$ cat src/rtl/branch_predictor_table.sv
// Table of saturating direction counters indexed by PC (optionally gshare-hashed with global history).
// Registered predictions, resolved-branch training and a saturating misprediction counter.
module branch_predictor_table #(
  parameter int unsigned CTR_WIDTH   = 2,
  parameter int unsigned INDEX_WIDTH = 4,
  parameter int unsigned PC_WIDTH    = 8,
  parameter int unsigned GSHARE      = 1,
  parameter int unsigned CNT_WIDTH   = 16
) (
  input  logic                   clk,
  input  logic                   reset,
  input  logic                   lookup_valid,
  input  logic [PC_WIDTH-1:0]    lookup_pc,
  output logic                   predict_valid,
  output logic                   predict,
  output logic [INDEX_WIDTH-1:0] predict_index,
  input  logic                   update_valid,
  input  logic [INDEX_WIDTH-1:0] update_index,
  input  logic                   update_taken,
  input  logic                   update_predicted,
  output logic [INDEX_WIDTH-1:0] ghr,
  output logic [CNT_WIDTH-1:0]   mispredict_count
);

  localparam int Depth = 1 << INDEX_WIDTH;
  // Weakly not-taken: just below the taken threshold.
  localparam logic [CTR_WIDTH-1:0] CtrInit = CTR_WIDTH'((1 << (CTR_WIDTH - 1)) - 1);
  localparam logic [CTR_WIDTH-1:0] CtrMax  = '1;
  localparam logic [CTR_WIDTH-1:0] CtrOne  = 1;
  localparam logic [CNT_WIDTH-1:0] CntMax  = '1;
  localparam logic [CNT_WIDTH-1:0] CntOne  = 1;

  logic [CTR_WIDTH-1:0]   ctr_q [Depth];
  logic [INDEX_WIDTH-1:0] ghr_q, ghr_d;
  logic                   predict_valid_q, predict_q;
  logic [INDEX_WIDTH-1:0] predict_index_q;
  logic [CNT_WIDTH-1:0]   mispredict_count_q;

  logic [INDEX_WIDTH-1:0] lookup_idx;
  logic [CTR_WIDTH-1:0]   ctr_cur, ctr_nxt;
  logic                   mispredict;

  assign lookup_idx = lookup_pc[INDEX_WIDTH-1:0] ^ ((GSHARE != 0) ? ghr_q : '0);
  assign ctr_cur    = ctr_q[update_index];
  assign mispredict = update_valid && (update_predicted != update_taken);
  // Newest outcome enters at bit 0; the oldest falls off the top.
  assign ghr_d      = INDEX_WIDTH'({ghr_q, update_taken});

  always_comb begin
    ctr_nxt = ctr_cur;
    if (update_taken) begin
      if (ctr_cur != CtrMax) ctr_nxt = ctr_cur + CtrOne;
    end else begin
      if (ctr_cur != '0) ctr_nxt = ctr_cur - CtrOne;
    end
  end

  always_ff @(posedge clk or negedge reset) begin
    if (!reset) begin
      for (int i = 0; i < Depth; i++) ctr_q[i] <= CtrInit;
      ghr_q              <= '0;
      predict_valid_q    <= 1'b0;
      predict_q          <= 1'b0;
      predict_index_q    <= '0;
      mispredict_count_q <= '0;
    end else begin
      // Lookup samples pre-update table and pre-shift history (read-before-write).
      predict_valid_q <= lookup_valid;
      if (lookup_valid) begin
        predict_q       <= ctr_q[lookup_idx][CTR_WIDTH-1];
        predict_index_q <= lookup_idx;
      end
      if (update_valid) begin
        ctr_q[update_index] <= ctr_nxt;
        ghr_q               <= ghr_d;
      end
      if (mispredict && (mispredict_count_q != CntMax)) begin
        mispredict_count_q <= mispredict_count_q + CntOne;
      end
    end
  end

  assign predict_valid    = predict_valid_q;
  assign predict          = predict_q;
  assign predict_index    = predict_index_q;
  assign ghr              = ghr_q;
  assign mispredict_count = mispredict_count_q;

endmodule

$ cat config.mk
export PLATFORM = asap7
export DESIGN_NAME = branch_predictor_table
export DESIGN_NICKNAME = d
export VERILOG_FILES = /design/src/rtl/branch_predictor_table.sv
export SDC_FILE = /design/constraint.sdc
export NUM_CORES = 1
export LEC_CHECK = 0
export BUFFER_PORTS_ARGS = -buffer_cell BUFx3_ASAP7_75t_R
export CAP_MARGIN = 15
export CORE_ASPECT_RATIO = 0.5
export CORE_UTILIZATION = 50
export CORNER = TC
export CTS_CLUSTER_DIAMETER = 10
export DETAILED_ROUTE_END_ITERATION = 7
export GPL_TIMING_DRIVEN = 0
export PLACE_DENSITY = 0.77
export SKIP_LAST_GASP = 1
export SLEW_MARGIN = 25
export SYNTH_ARGS = -nofsm -noshare
export SYNTH_HDL_FRONTEND = slang
export SYNTH_SLANG_ARGS = --single-unit
export TNS_END_PERCENT = 20
$ cat constraint.sdc
# times in ps, capacitances in fF
create_clock -name clk -period 310 [get_ports clk]
set_input_delay 77.5 -clock clk [delete_from_list [all_inputs] [get_ports clk]]
set_output_delay 77.5 -clock clk [all_outputs]
set_load 2 [all_outputs]
# == After elaboration in Yosys (flattened, before gate mapping) ==
# Cells that the tools add are included.
# totals
reg_bits,58
latch_bits,0
mem_bits_rw,0
rom_bits,0
in_bits,18
output_inout_bits,26
elab_cells,49
n_memories,0
# op_classes
add_sub_neg,3
n_mul,0
div,0
order_cmp,3
eq_ne,3
shift,0
n_mux,12
bitwise_logic,3
n_reduce_logical,4
# ops
cell,n
$bwmux 32,1
$add 16x1->16 const B,1
$bmux 2 s4,2
$mux 2,8
$ne 16x16->1 const B,1
$ge 5x5->1 const B,2
$not 4->5,2
$demux 2 s4,1
$lt 5x1->1 const B,1
$xor 4x4->4,1
$logic_and 1x1->1,3
$add 2x1->2 const B,1
$ne 2x2->1 const B,1
$reduce_bool 2->1,1
$sub 2x1->2 const B,1
$ne 1x1->1,1

# == Logic depth before layout (Yosys ltp) ==
# Gate-level depths: netlist of run 1.
# depth
ltp_word,8
mapped_depth,8

# == Worst setup path before layout of run 1 ==
# OpenSTA, ideal clock, no wires.
# synth_path
kind,register to register
start,register mispredict_count_q[1] (netlist: mispredict_count[1])
end,register mispredict_count_q[13] (netlist: mispredict_count[13])
setup_ps,26.8
arrival_ps,284.1
required_time_ps,283.2
setup_slack_ps,-0.9
stages_incl_launch_ff,7
path_buffers,0
path_cell_list,DFFASRHQNx1 OR4x1 OR5x1 OAI21x1 OR2x2 OR3x1 XNOR2x1
# synth_via
elab_chain_len,2
word_cells_on_any_way,3
# synth_lines
element,line,text
start: declaration,37,logic [CNT_WIDTH-1:0] mispredict_count_q;
start signal: assignment,78,mispredict_count_q <= mispredict_count_q + CntOne;
"parallel branches: the longest is 2 deep, another holds $add 16x1->16",n/a,
# Several ways; the timed one is not identified.
# A chain may end at the register's enable or synchronous reset.

# == Final worst setup path of run 1 ==
# layout_path
start,register mispredict_count_q[2] (netlist: mispredict_count[2])
end,register mispredict_count_q[6] (netlist: mispredict_count[6])
# Same word-level chain as after synthesis.

==> flow_summary_export.csv, run 1 <==
group,metric,value,unit
synthesis,yosysSeqAreaShare,45.60,%
floorplanning,coreArea,93.31,µm²
synthesis,syn_avg_cell_area,0.1402,µm²
cells_and_area,diodes,0,
setup_path,startpoint_type,"flip-flop",
routing,drc,0,
synthesis,ys_ff_latch,58,
setup_path,crit_slowest_cell,"DFFASRHQNx1",
timing,setup_viol,0,
placement,port_buffers,36,
clock_network,htree_num_levels,3,
routing,wl_m4,104,µm
setup_path,crit_fanout,6,
pwr,power,738.2,µW
timing,setup_slack,11.20,ps
run,max_cap_viol_count,0,
setup_path,worstSetupPathDepth,7,
setup_path,cp.required,355,ps
synthesis,yosys.area.top_type,"DFFASRHQNx1",
placement,place_hpwl,646.8,µm
hold_path,hp-class,"in2reg",
timing,finalMaxSlewViolations,0,
floorplanning,die_h,8.944,µm
synthesis,synth-xor-area-share,5.685,%
hold_path,hold_depth,1,
timing,worstMarginPinSlew,215.3,ps
routing,vias,3336,
routing,wire_per_inst,1.734,µm
timing,holdWs,17.19,ps
global_routing,grtUsageTotal,8.243,%
synthesis,syn-cell-area,48.22,µm²
cells_and_area,syn_to_final_growth,19.05,%
placement,dp_cells,487,
synthesis,synth-simple-area-share,20.14,%
clock_network,clk_latency,60,ps
synthesis,synth_comb_area_leader,"simple AND/OR/NAND/NOR gates",
clock_network,cts_tree,"built",
global_routing,grt_pass1_vias,3061,
setup_path,end_kind,"flip-flop",
timing,timing.fmax,3347,MHz
synthesis,synth.distinct_cells,24,
routing,wl_m3,395,µm
setup_path,critPathArrivalTime,343,ps
setup_path,ff2ff_path_depth,7,
routing,drtIter0Drc,64,
timing,rsz0062_at_grt,"false",
routing,wirelength,879,µm
pwr,max-vdd-ir-drop,2.871,mV
timing,final-hold-violation-count,0,
synthesis,synth_area_leaders,"DFFASRHQNx1, NAND2x1, OA21x2",
routing,wl_m2,355,µm
setup_path,cp_slowest_stage_delay,62,ps
pwr,powerDensity,12860,mW/mm²
synthesis,async_reset_ff_share,100.0,%
placement,dp_slack,-30.22,ps
floorplanning,start_util,51.67,%
cells_and_area,nets,473,
synthesis,synth_top_flop_cell,"DFFASRHQNx1",
floorplanning,fp.dieW,15.89,µm
clock_network,root_buffer,"BUFx4",
clock_network,clk_pin_slew,18,ps
clock_network,numCtsBuffers,9,
synthesis,synthCells,344,
cells_and_area,instances_no_fill,507,
timing,period_minus_slack,298.8,ps
routing,viasPerCell,6.580,
floorplanning,ios,44,
timing,slew_headroom,32.71,%
synthesis,synth-warning-count,1,
run_status,status,"finished clean",
floorplanning,fp.dieArea,142.1,µm²
synthesis,synth-adder-area-share,0.5443,%
floorplanning,placementRows,25,
clock_network,clock_sinks,58,
synthesis,synth_top_area_share,45.60,%
cells_and_area,post-route-util,61.52,%
routing,first_pass_iters,3,
setup_path,critPathKind,"reg2reg",
setup_path,crit_chain,"OR4x1 > OR5x1 > OAI21x1 > BUFx6f > OR2x2 > OR3x1 > XNOR2x2",
synthesis,ys_top_cells_by_count,"NAND2x1, DFFASRHQNx1, INVx1, OA21x2, OA211x2",
global_routing,overflow,0,
setup_path,crit_family,"simple AND/OR/NAND/NOR gates",
timing,post-route-period-util,96.39,%
clock_network,cts_resized,0,
clock_network,cts.path.max_buffers,2,
timing,clock_skew,3.128,ps
global_routing,grt_pass1_wl,1451,µm
global_routing,grt_max_degree,59,
cells_and_area,drive_gt1_share,37.42,%
synthesis,synth.most_common_cell,"NAND2x1",
synthesis,synth-compound-area-share,19.78,%
routing,antenna_left,0,
placement,gp_congestion,0.5406,
pwr,power.leakage,0.04112,µW
setup_path,cp_num_buf_inv,1,
==> per-stage QoR <==
step / setup TNS [ps] / instance area [µm²]
2_1_floorplan: -0.8900 / 50.71
3_3_place_gp: -702.1 / 55.32
3_5_place_dp: -746.1 / 55.32
4_1_cts: 0 / 57.23
5_1_grt: 0 / 57.40
6_report: 0 / 57.40
==> where the power goes <==
part           switching (µW)  internal [µW]  total, µW
combinational             121            159        280
sequential               39.3            268        308
clock                    71.1           79.6        151
total                     232            507        738
==> cell type report <==
cell class	instances	area [µm²]
timing repair buffer	43	3.820
buffer	14	1.618
multi-input combinational	218	22.25
fill	530	35.91
tap	50	1.458
tie	58	2.537
clock buffer	13	1.414
sequential	58	21.99
inverter	53	2.318
==> flip-flops by register name, summed over array words and instances (netlist names) <==
register / count
ctr_q: 32
mispredict_count: 16
ghr: 4
predict_index: 4
predict: 1
predict_valid: 1
==> per-layer routing <==
metal | GRT usage [%] | vias up | part of all wire [%]
M7 | 0 | - | 0
M4 | 3.400 | 21 | 12
M2 | 19.63 | 1820 | 40
M3 | 15.08 | 207 | 45
M5 | 2.438 | 0 | 2.7
M1 | - | 1288 | -
M6 | 0 | 0 | 0
==> logic make-up after synthesis <==
family	Yosys count
AND/OR/NAND/NOR	109
AO/OA/AOI/OAI	90
buffers and inverters	67
flip-flops	58
XOR/XNOR	17
adder cells (fa/ha/maj)	2
other	1
==> repair_timing <==
item / CTS / global route
cloned: 0 / 0
setup buffers: 5 / 2
endpoints found under the setup margin: 7 / 4
pin swaps: 2 / 3
hold buffers: 0 / 0
==> layout by cell type, fill, tap and decap left out <==
| cell | n |
|---|---|
| XNOR2x1 | 1 |
| NAND2x1 | 64 |
| OAI21x1 | 5 |
| OA33x2 | 4 |
| BUFx3 | 42 |
| XNOR2x2 | 13 |
| BUFx2 | 11 |
| AO21x1 | 20 |
| OR5x1 | 1 |
| BUFx12f | 2 |
| TIEHIx1 | 58 |
| BUFx8 | 2 |
| OR2x2 | 7 |
| MAJx2 | 2 |
| OR4x1 | 10 |
| AND2x2 | 11 |
| AND3x1 | 3 |
| DFFASRHQNx1 | 58 |
| NOR2x1 | 6 |
| XOR2x2 | 3 |
| INVx1 | 53 |
| BUFx6f | 4 |
| OA211x2 | 22 |
| OA21x2 | 38 |
| OR3x1 | 7 |
| BUFx4 | 9 |
| OA222x2 | 1 |
==> worst paths after layout <==
check,startpoint,endpoint,slack [ps]
setup / recovery,mispredict_count[2],mispredict_count[6],11
min in group asynchronous,reset,ghr[2],40
setup reg to reg,mispredict_count[2],mispredict_count[6],11
max in group asynchronous,reset,ctr_q[0],161
hold / removal,lookup_valid,predict_valid,17
hold reg to reg,mispredict_count[15],mispredict_count[15],59
(Power assumes the default switching activity.)
==> run 2: changes to the inputs <==
--- a/config.mk
+++ b/config.mk
@@ -5,6 +5,7 @@
 export SDC_FILE = /design/constraint.sdc
 export NUM_CORES = 1
 export LEC_CHECK = 0
+export ABC_AREA = 1
 export BUFFER_PORTS_ARGS = -buffer_cell BUFx3_ASAP7_75t_R
 export CAP_MARGIN = 15
 export CORE_ASPECT_RATIO = 0.5
==> flow_summary_export.csv, run 2 <==
group,metric,value,unit
placement,gp_congestion,0.5594,
synthesis,synth_comb_area_leader,"simple AND/OR/NAND/NOR gates",
setup_path,critPathArrivalTime,341,ps
pwr,power,883.7,µW
global_routing,overflow,0,
global_routing,grtUsageTotal,8.240,%
clock_network,numCtsBuffers,9,
clock_network,htree_num_levels,3,
setup_path,critPathKind,"reg2reg",
pwr,max-vdd-ir-drop,2.910,mV
setup_path,crit_fanout,10,
setup_path,timing.rr.start,"mispredict_count[0]",
clock_network,postCtsSetupBuffers,0,
cells_and_area,layout_common_cells,"NOR2x1, INVx1, DFFASRHQNx1, TIEHIx1, AOI21x1",
floorplanning,start_util,51.25,%
placement,dp_cells,557,
synthesis,synth-xor-area-share,4.915,%
synthesis,synth.most_common_cell,"NOR2x1",
floorplanning,fp.dieW,16.90,µm
timing,timing.fmax,3383,MHz
synthesis,syn_avg_cell_area,0.1356,µm²
floorplanning,ios,44,
routing,wl_m3,463,µm
setup_path,cp_slowest_stage_delay,63,ps
synthesis,synth-compound-area-share,23.00,%
placement,dp_slack,-33.39,ps
synthesis,synth.distinct_cells,28,
run_status,status,"finished clean",
cells_and_area,max_flop_register,"ctr_q",
cells_and_area,design_area,64.47,µm²
routing,viasPerCell,6.572,
synthesis,syn-cell-area,55.48,µm²
cells_and_area,syn_to_final_growth,16.22,%
setup_path,startpoint_type,"flip-flop",
routing,wirelength,985,µm
synthesis,ys_ff_latch,58,
timing,setup_viol,0,
setup_path,critPathLaunch,"mispredict_count[0]",
routing,wire_per_inst,1.719,µm
placement,placed_area,62.78,µm²
clock_network,cts.path.max_buffers,2,
synthesis,ys_top_cells_by_count,"NOR2x1, INVx1, DFFASRHQNx1, AOI21x1, OAI21x1",
floorplanning,coreArea,108.3,µm²
synthesis,synth_top_area_share,39.63,%
placement,port_buffers,37,
floorplanning,die_h,9.448,µm
global_routing,grt_pass1_vias,3494,
floorplanning,placementRows,27,
pwr,powerDensity,13710,mW/mm²
setup_path,r2r_setup_slack,14,ps
setup_path,cp.required,356,ps
timing,setup_slack,14.39,ps
cells_and_area,largest_reg_flops,32,
synthesis,synth-simple-area-share,23.86,%
run,max_cap_viol_count,0,
clock_network,postCtsHoldBufs,0,
timing,rsz0062_at_grt,"false",
synthesis,synth-adder-area-share,0,%
routing,wl_m4,93,µm
timing,clock_skew,4.302,ps
hold_path,hp-start,"lookup_valid",
cells_and_area,drive_gt1_share,21.77,%
cells_and_area,final_common_cell,"NOR2x1",
routing,maxUsedRoutingLayer,"M5",
setup_path,crit_chain,"NOR2x1 > NAND2x1 > NOR2x1 > AND2x4 > AOI21x1 > BUFx4f > NAND2x1 > XOR2x2",
clock_network,clock_sinks,58,
clock_network,root_buffer,"BUFx4",
placement,place_hpwl,758,µm
cells_and_area,nets,532,
timing,worstMarginPinSlew,249.0,ps
synthesis,synthCells,409,
synthesis,yosysSeqAreaShare,39.63,%
cells_and_area,diodes,0,
clock_network,clk_latency,63,ps
timing,finalMaxSlewViolations,0,
clock_network,cts_tree,"built",
setup_path,end_kind,"flip-flop",
routing,wl_m2,401,µm
clock_network,clk_pin_slew,21,ps
pwr,power.leakage,0.04188,µW
routing,first_pass_iters,4,
synthesis,synth-warning-count,1,
timing,period_minus_slack,295.6,ps
routing,vias,3766,
routing,drc,0,
synthesis,yosys.area.top_type,"DFFASRHQNx1",
timing,final-hold-violation-count,0,
synthesis,synth_area_leaders,"DFFASRHQNx1, NOR2x1, AOI21x1",
synthesis,async_reset_ff_share,100.0,%
global_routing,grt_max_degree,59,
timing,post-route-period-util,95.36,%
routing,drtIter0Drc,50,
routing,antenna_left,0,
global_routing,grt_pass1_wl,1638,µm
synthesis,synth_top_flop_cell,"DFFASRHQNx1",
floorplanning,fp.dieArea,159.6,µm²
cells_and_area,instances_no_fill,573,
hold_path,hp-class,"in2reg",
setup_path,crit_slowest_cell,"DFFASRHQNx1",
timing,slew_headroom,22.19,%
==> run 2: timing repair <==
| item | CTS | global route |
|---|---|---|
| endpoints found under the hold margin | 0 | 0 |
| setup endpoints to repair | 0 | 1 |
| resized for setup | 0 | 1 |
==> run 2: final cells by class <==
class                   count  area, µm²
inverters                  75      3.455
fillers                   602      43.78
repair buffers             37      3.237
flip-flops and latches     58      21.99
well taps                  54      1.575
clock inverters             4     0.2916
multi-input cells         265      28.72
clock buffers              12      1.371
plain buffers              10      1.298
tie cells                  58      2.537
==> run 2: worst paths after layout <==
path / to / cells after the start
worst max-delay path: mispredict_count[2] / 8
worst min-delay path: predict_valid / 1
worst max register to register: mispredict_count[2] / 8
worst min register to register: mispredict_count[15] / 1
max in group asynchronous: ctr_q[4] / 1
min in group asynchronous: predict_valid / 1
==> run 2: metrics by stage <==
| step | TNS [ps] | hold slack [ps] | util [%] |
|---|---|---|---|
| 6_report | 0 | 12.53 | 59.56 |
| 5_1_grt | 0 | 7.419 | 59.56 |
| 4_1_cts | 0 | 11.10 | 59.53 |
| 3_5_place_dp | -603.0 | 56.42 | 57.99 |
| 3_3_place_gp | -528.5 | 56.13 | 57.99 |
| 2_1_floorplan | 0 | 50.83 | - |
==> run 2: kinds of logic (layout without fill, tap and decap cells) <==
group / Yosys count / after routing
buffers and inverters: 85 / 138
AND/OR/NAND/NOR: 139 / 139
AO/OA/AOI/OAI: 109 / 109
flip-flops: 58 / 58
XOR/XNOR: 17 / 17
other: 1 / 58
==> run 2: metal layers <==
layer	vias up	global-route usage (%)
M5	0	2.130
M3	216	15.58
M1	1450	-
M2	2063	18.96
M7	-	0
M6	0	0
M4	37	3.673
==> run 2: worst max-delay path: cells and delay by family, from the launching register on <==
family | cells | cell delay [ps]
buffers and inverters | 1 | 35
XOR/XNOR | 1 | 34
AO/OA/AOI/OAI | 1 | 25
AND/OR/NAND/NOR | 5 | 119
flip-flops | 1 | 63
==> run 2: power breakdown <==
group	internal, µW	total (µW)	switching, µW
Sequential	287	345	57.8
Combinational	160	370	211
Clock	84.3	169	84.4
Total	531	884	353
==> run 3: changes to the inputs <==
--- a/config.mk
+++ b/config.mk
@@ -5,7 +5,6 @@
 export SDC_FILE = /design/constraint.sdc
 export NUM_CORES = 1
 export LEC_CHECK = 0
-export ABC_AREA = 1
 export BUFFER_PORTS_ARGS = -buffer_cell BUFx3_ASAP7_75t_R
 export CAP_MARGIN = 15
 export CORE_ASPECT_RATIO = 0.5
==> constraint.sdc (replaced) <==
# times in ps, capacitances in fF
create_clock -name clk -period 240 [get_ports clk]
set_input_delay 60 -clock clk [delete_from_list [all_inputs] [get_ports clk]]
set_output_delay 60 -clock clk [all_outputs]
set_load 2 [all_outputs]
==> flow_summary_export.csv, run 3 (synthesis gave the netlist of run 1 again) <==
group,metric,value,unit
cells_and_area,largest_reg_flops,32,
setup_path,cp_slowest_stage_delay,63,ps
timing,post-route-period-util,121.7,%
cells_and_area,nets,497,
routing,wl_m2,363,µm
timing,period_minus_slack,292.0,ps
setup_path,rr_endpoint,"mispredict_count[3]",
global_routing,grt_pass1_wl,1465,µm
routing,wire_per_inst,1.715,µm
setup_path,end_kind,"flip-flop",
routing,wl_m3,431,µm
global_routing,overflow,0,
clock_network,numCtsBuffers,9,
routing,antenna_left,0,
floorplanning,ios,44,
hold_path,hp-class,"in2reg",
cells_and_area,multiInputGateArea,22.37,µm²
timing,holdWs,15.76,ps
routing,viasPerCell,6.566,
timing,finalMaxSlewViolations,0,
pwr,power.leakage,0.04544,µW
floorplanning,coreArea,93.31,µm²
setup_path,startpoint_type,"flip-flop",
clock_network,cts_tree,"built",
clock_network,htree_num_levels,3,
timing,worstMarginPinSlew,226.9,ps
routing,drc,0,
routing,wl_m4,106,µm
setup_path,ff2ff_path_depth,7,
global_routing,grtUsageTotal,8.227,%
timing,finalSetupTns,-1676,ps
pwr,max-vdd-ir-drop,4.221,mV
hold_path,hold_depth,2,
timing,slew_headroom,29.09,%
cells_and_area,layout_common_cells,"BUFx3, NAND2x1, DFFASRHQNx1, TIEHIx1, INVx1",
floorplanning,start_util,51.67,%
setup_path,cp.required,295,ps
setup_path,critPathLaunch,"mispredict_count[0]",
clock_network,clk_latency,61,ps
routing,first_pass_iters,4,
run_status,violations,"setup timing",
hold_path,min_to,"predict_valid",
clock_network,clk_pin_slew,20,ps
placement,place_hpwl,651.4,µm
cells_and_area,fillCellCount,517,
timing,setup_slack,-51.99,ps
setup_path,critPathArrivalTime,347,ps
global_routing,grt_pass1_vias,3135,
setup_path,crit_chain,"OR4x1 > OR5x1 > OAI21x1 > BUFx6f > OR3x1 > OR2x2 > XNOR2x2",
cells_and_area,drive_gt1_share,40.91,%
pwr,powerDensity,17240,mW/mm²
cells_and_area,diodes,0,
setup_path,critPathKind,"reg2reg",
clock_network,clock_sinks,58,
cells_and_area,max_flop_register,"ctr_q",
timing,rsz0062_at_grt,"true",
run,max_cap_viol_count,0,
placement,dp_cells,487,
floorplanning,die_h,8.944,µm
setup_path,crit_slowest_cell,"DFFASRHQNx1",
pwr,power,1039,µW
floorplanning,placementRows,25,
placement,gp_congestion,0.5409,
clock_network,root_buffer,"BUFx4",
cells_and_area,syn_to_final_growth,24.98,%
cells_and_area,area.sequential,21.99,µm²
run_status,status,"finished, violations left",
floorplanning,fp.dieW,15.89,µm
floorplanning,fp.dieArea,142.1,µm²
timing,setup_viol,53,
setup_path,timing.rr.start,"mispredict_count[0]",
global_routing,grt_max_degree,59,
routing,vias,3506,
cells_and_area,instances_no_fill,534,
setup_path,crit_fanout,5,
clock_network,cts.path.max_buffers,2,
cells_and_area,final_common_cell,"BUFx3",
routing,wirelength,916,µm
placement,port_buffers,36,
timing,timing.fmax,3425,MHz
hold_path,hp-start,"lookup_valid",
timing,clock_skew,3.262,ps
routing,drtIter0Drc,90,
timing,final-hold-violation-count,0,
setup_path,r2r_setup_slack,-52,ps
## run 3: routing by layer
metal,share of wire [%],GRT usage [%],vias to the layer above
M1,-,-,1339
M2,40,19.42,1949
M3,47,15.71,196
M4,12,3.428,22
M5,1.5,1.706,0
M6,0,0,0
M7,0,0,-
## run 3: report_power, final
part           switching, µW  total, µW  internal, µW
sequential              49.5        396           346
combinational            166        393           227
clock                   98.7        250           151
total                    314       1040           725
## run 3: layout make-up
type / instances / area share [%]
plain buffers: 14 / 2.831
clock buffers: 16 / 3.315
inverters: 53 / 3.847
multi-input cells: 218 / 37.12
flip-flops and latches: 58 / 36.49
well taps: 50 / 2.420
tie cells: 58 / 4.210
repair buffers: 67 / 9.775
## run 3: worst max path at each step
| stage | endpoint |
|---|---|
| floorplan | mispredict_count[13] |
| global placement | mispredict_count[13] |
| detailed placement | mispredict_count[13] |
| CTS | mispredict_count[3] |
| global route | mispredict_count[6] |
| finish | mispredict_count[3] |
## run 3: what timing repair did
item,4_1_cts,5_1_grt
hold buffers,1,0
endpoints found under the hold margin,1,0
setup buffers,13,16
gates cloned,0,1
pin swaps,12,13
resized for setup,0,5
setup endpoints to repair,52,63
## run 3: metrics by stage
stage | util (%) | setup WS [ps] | cell area [µm²]
after global routing | 64.58 | -61.51 | 60.26
after CTS | 62.80 | -53.59 | 58.60
after floorplan | - | -70.67 | 50.72
after global placement | 59.30 | -90.83 | 55.33
final | 64.58 | -51.99 | 60.26
after detailed placement | 59.30 | -93.81 | 55.33
## run 3: critical path: cells and delay by family (launching register included)
family	cells	cell delay, ps
AOI/OAI and AO/OA	1	21
xor gates and xnor gates	1	33
buffers and inverters	1	22
DFF	1	63
and+or+nand+nor	4	145
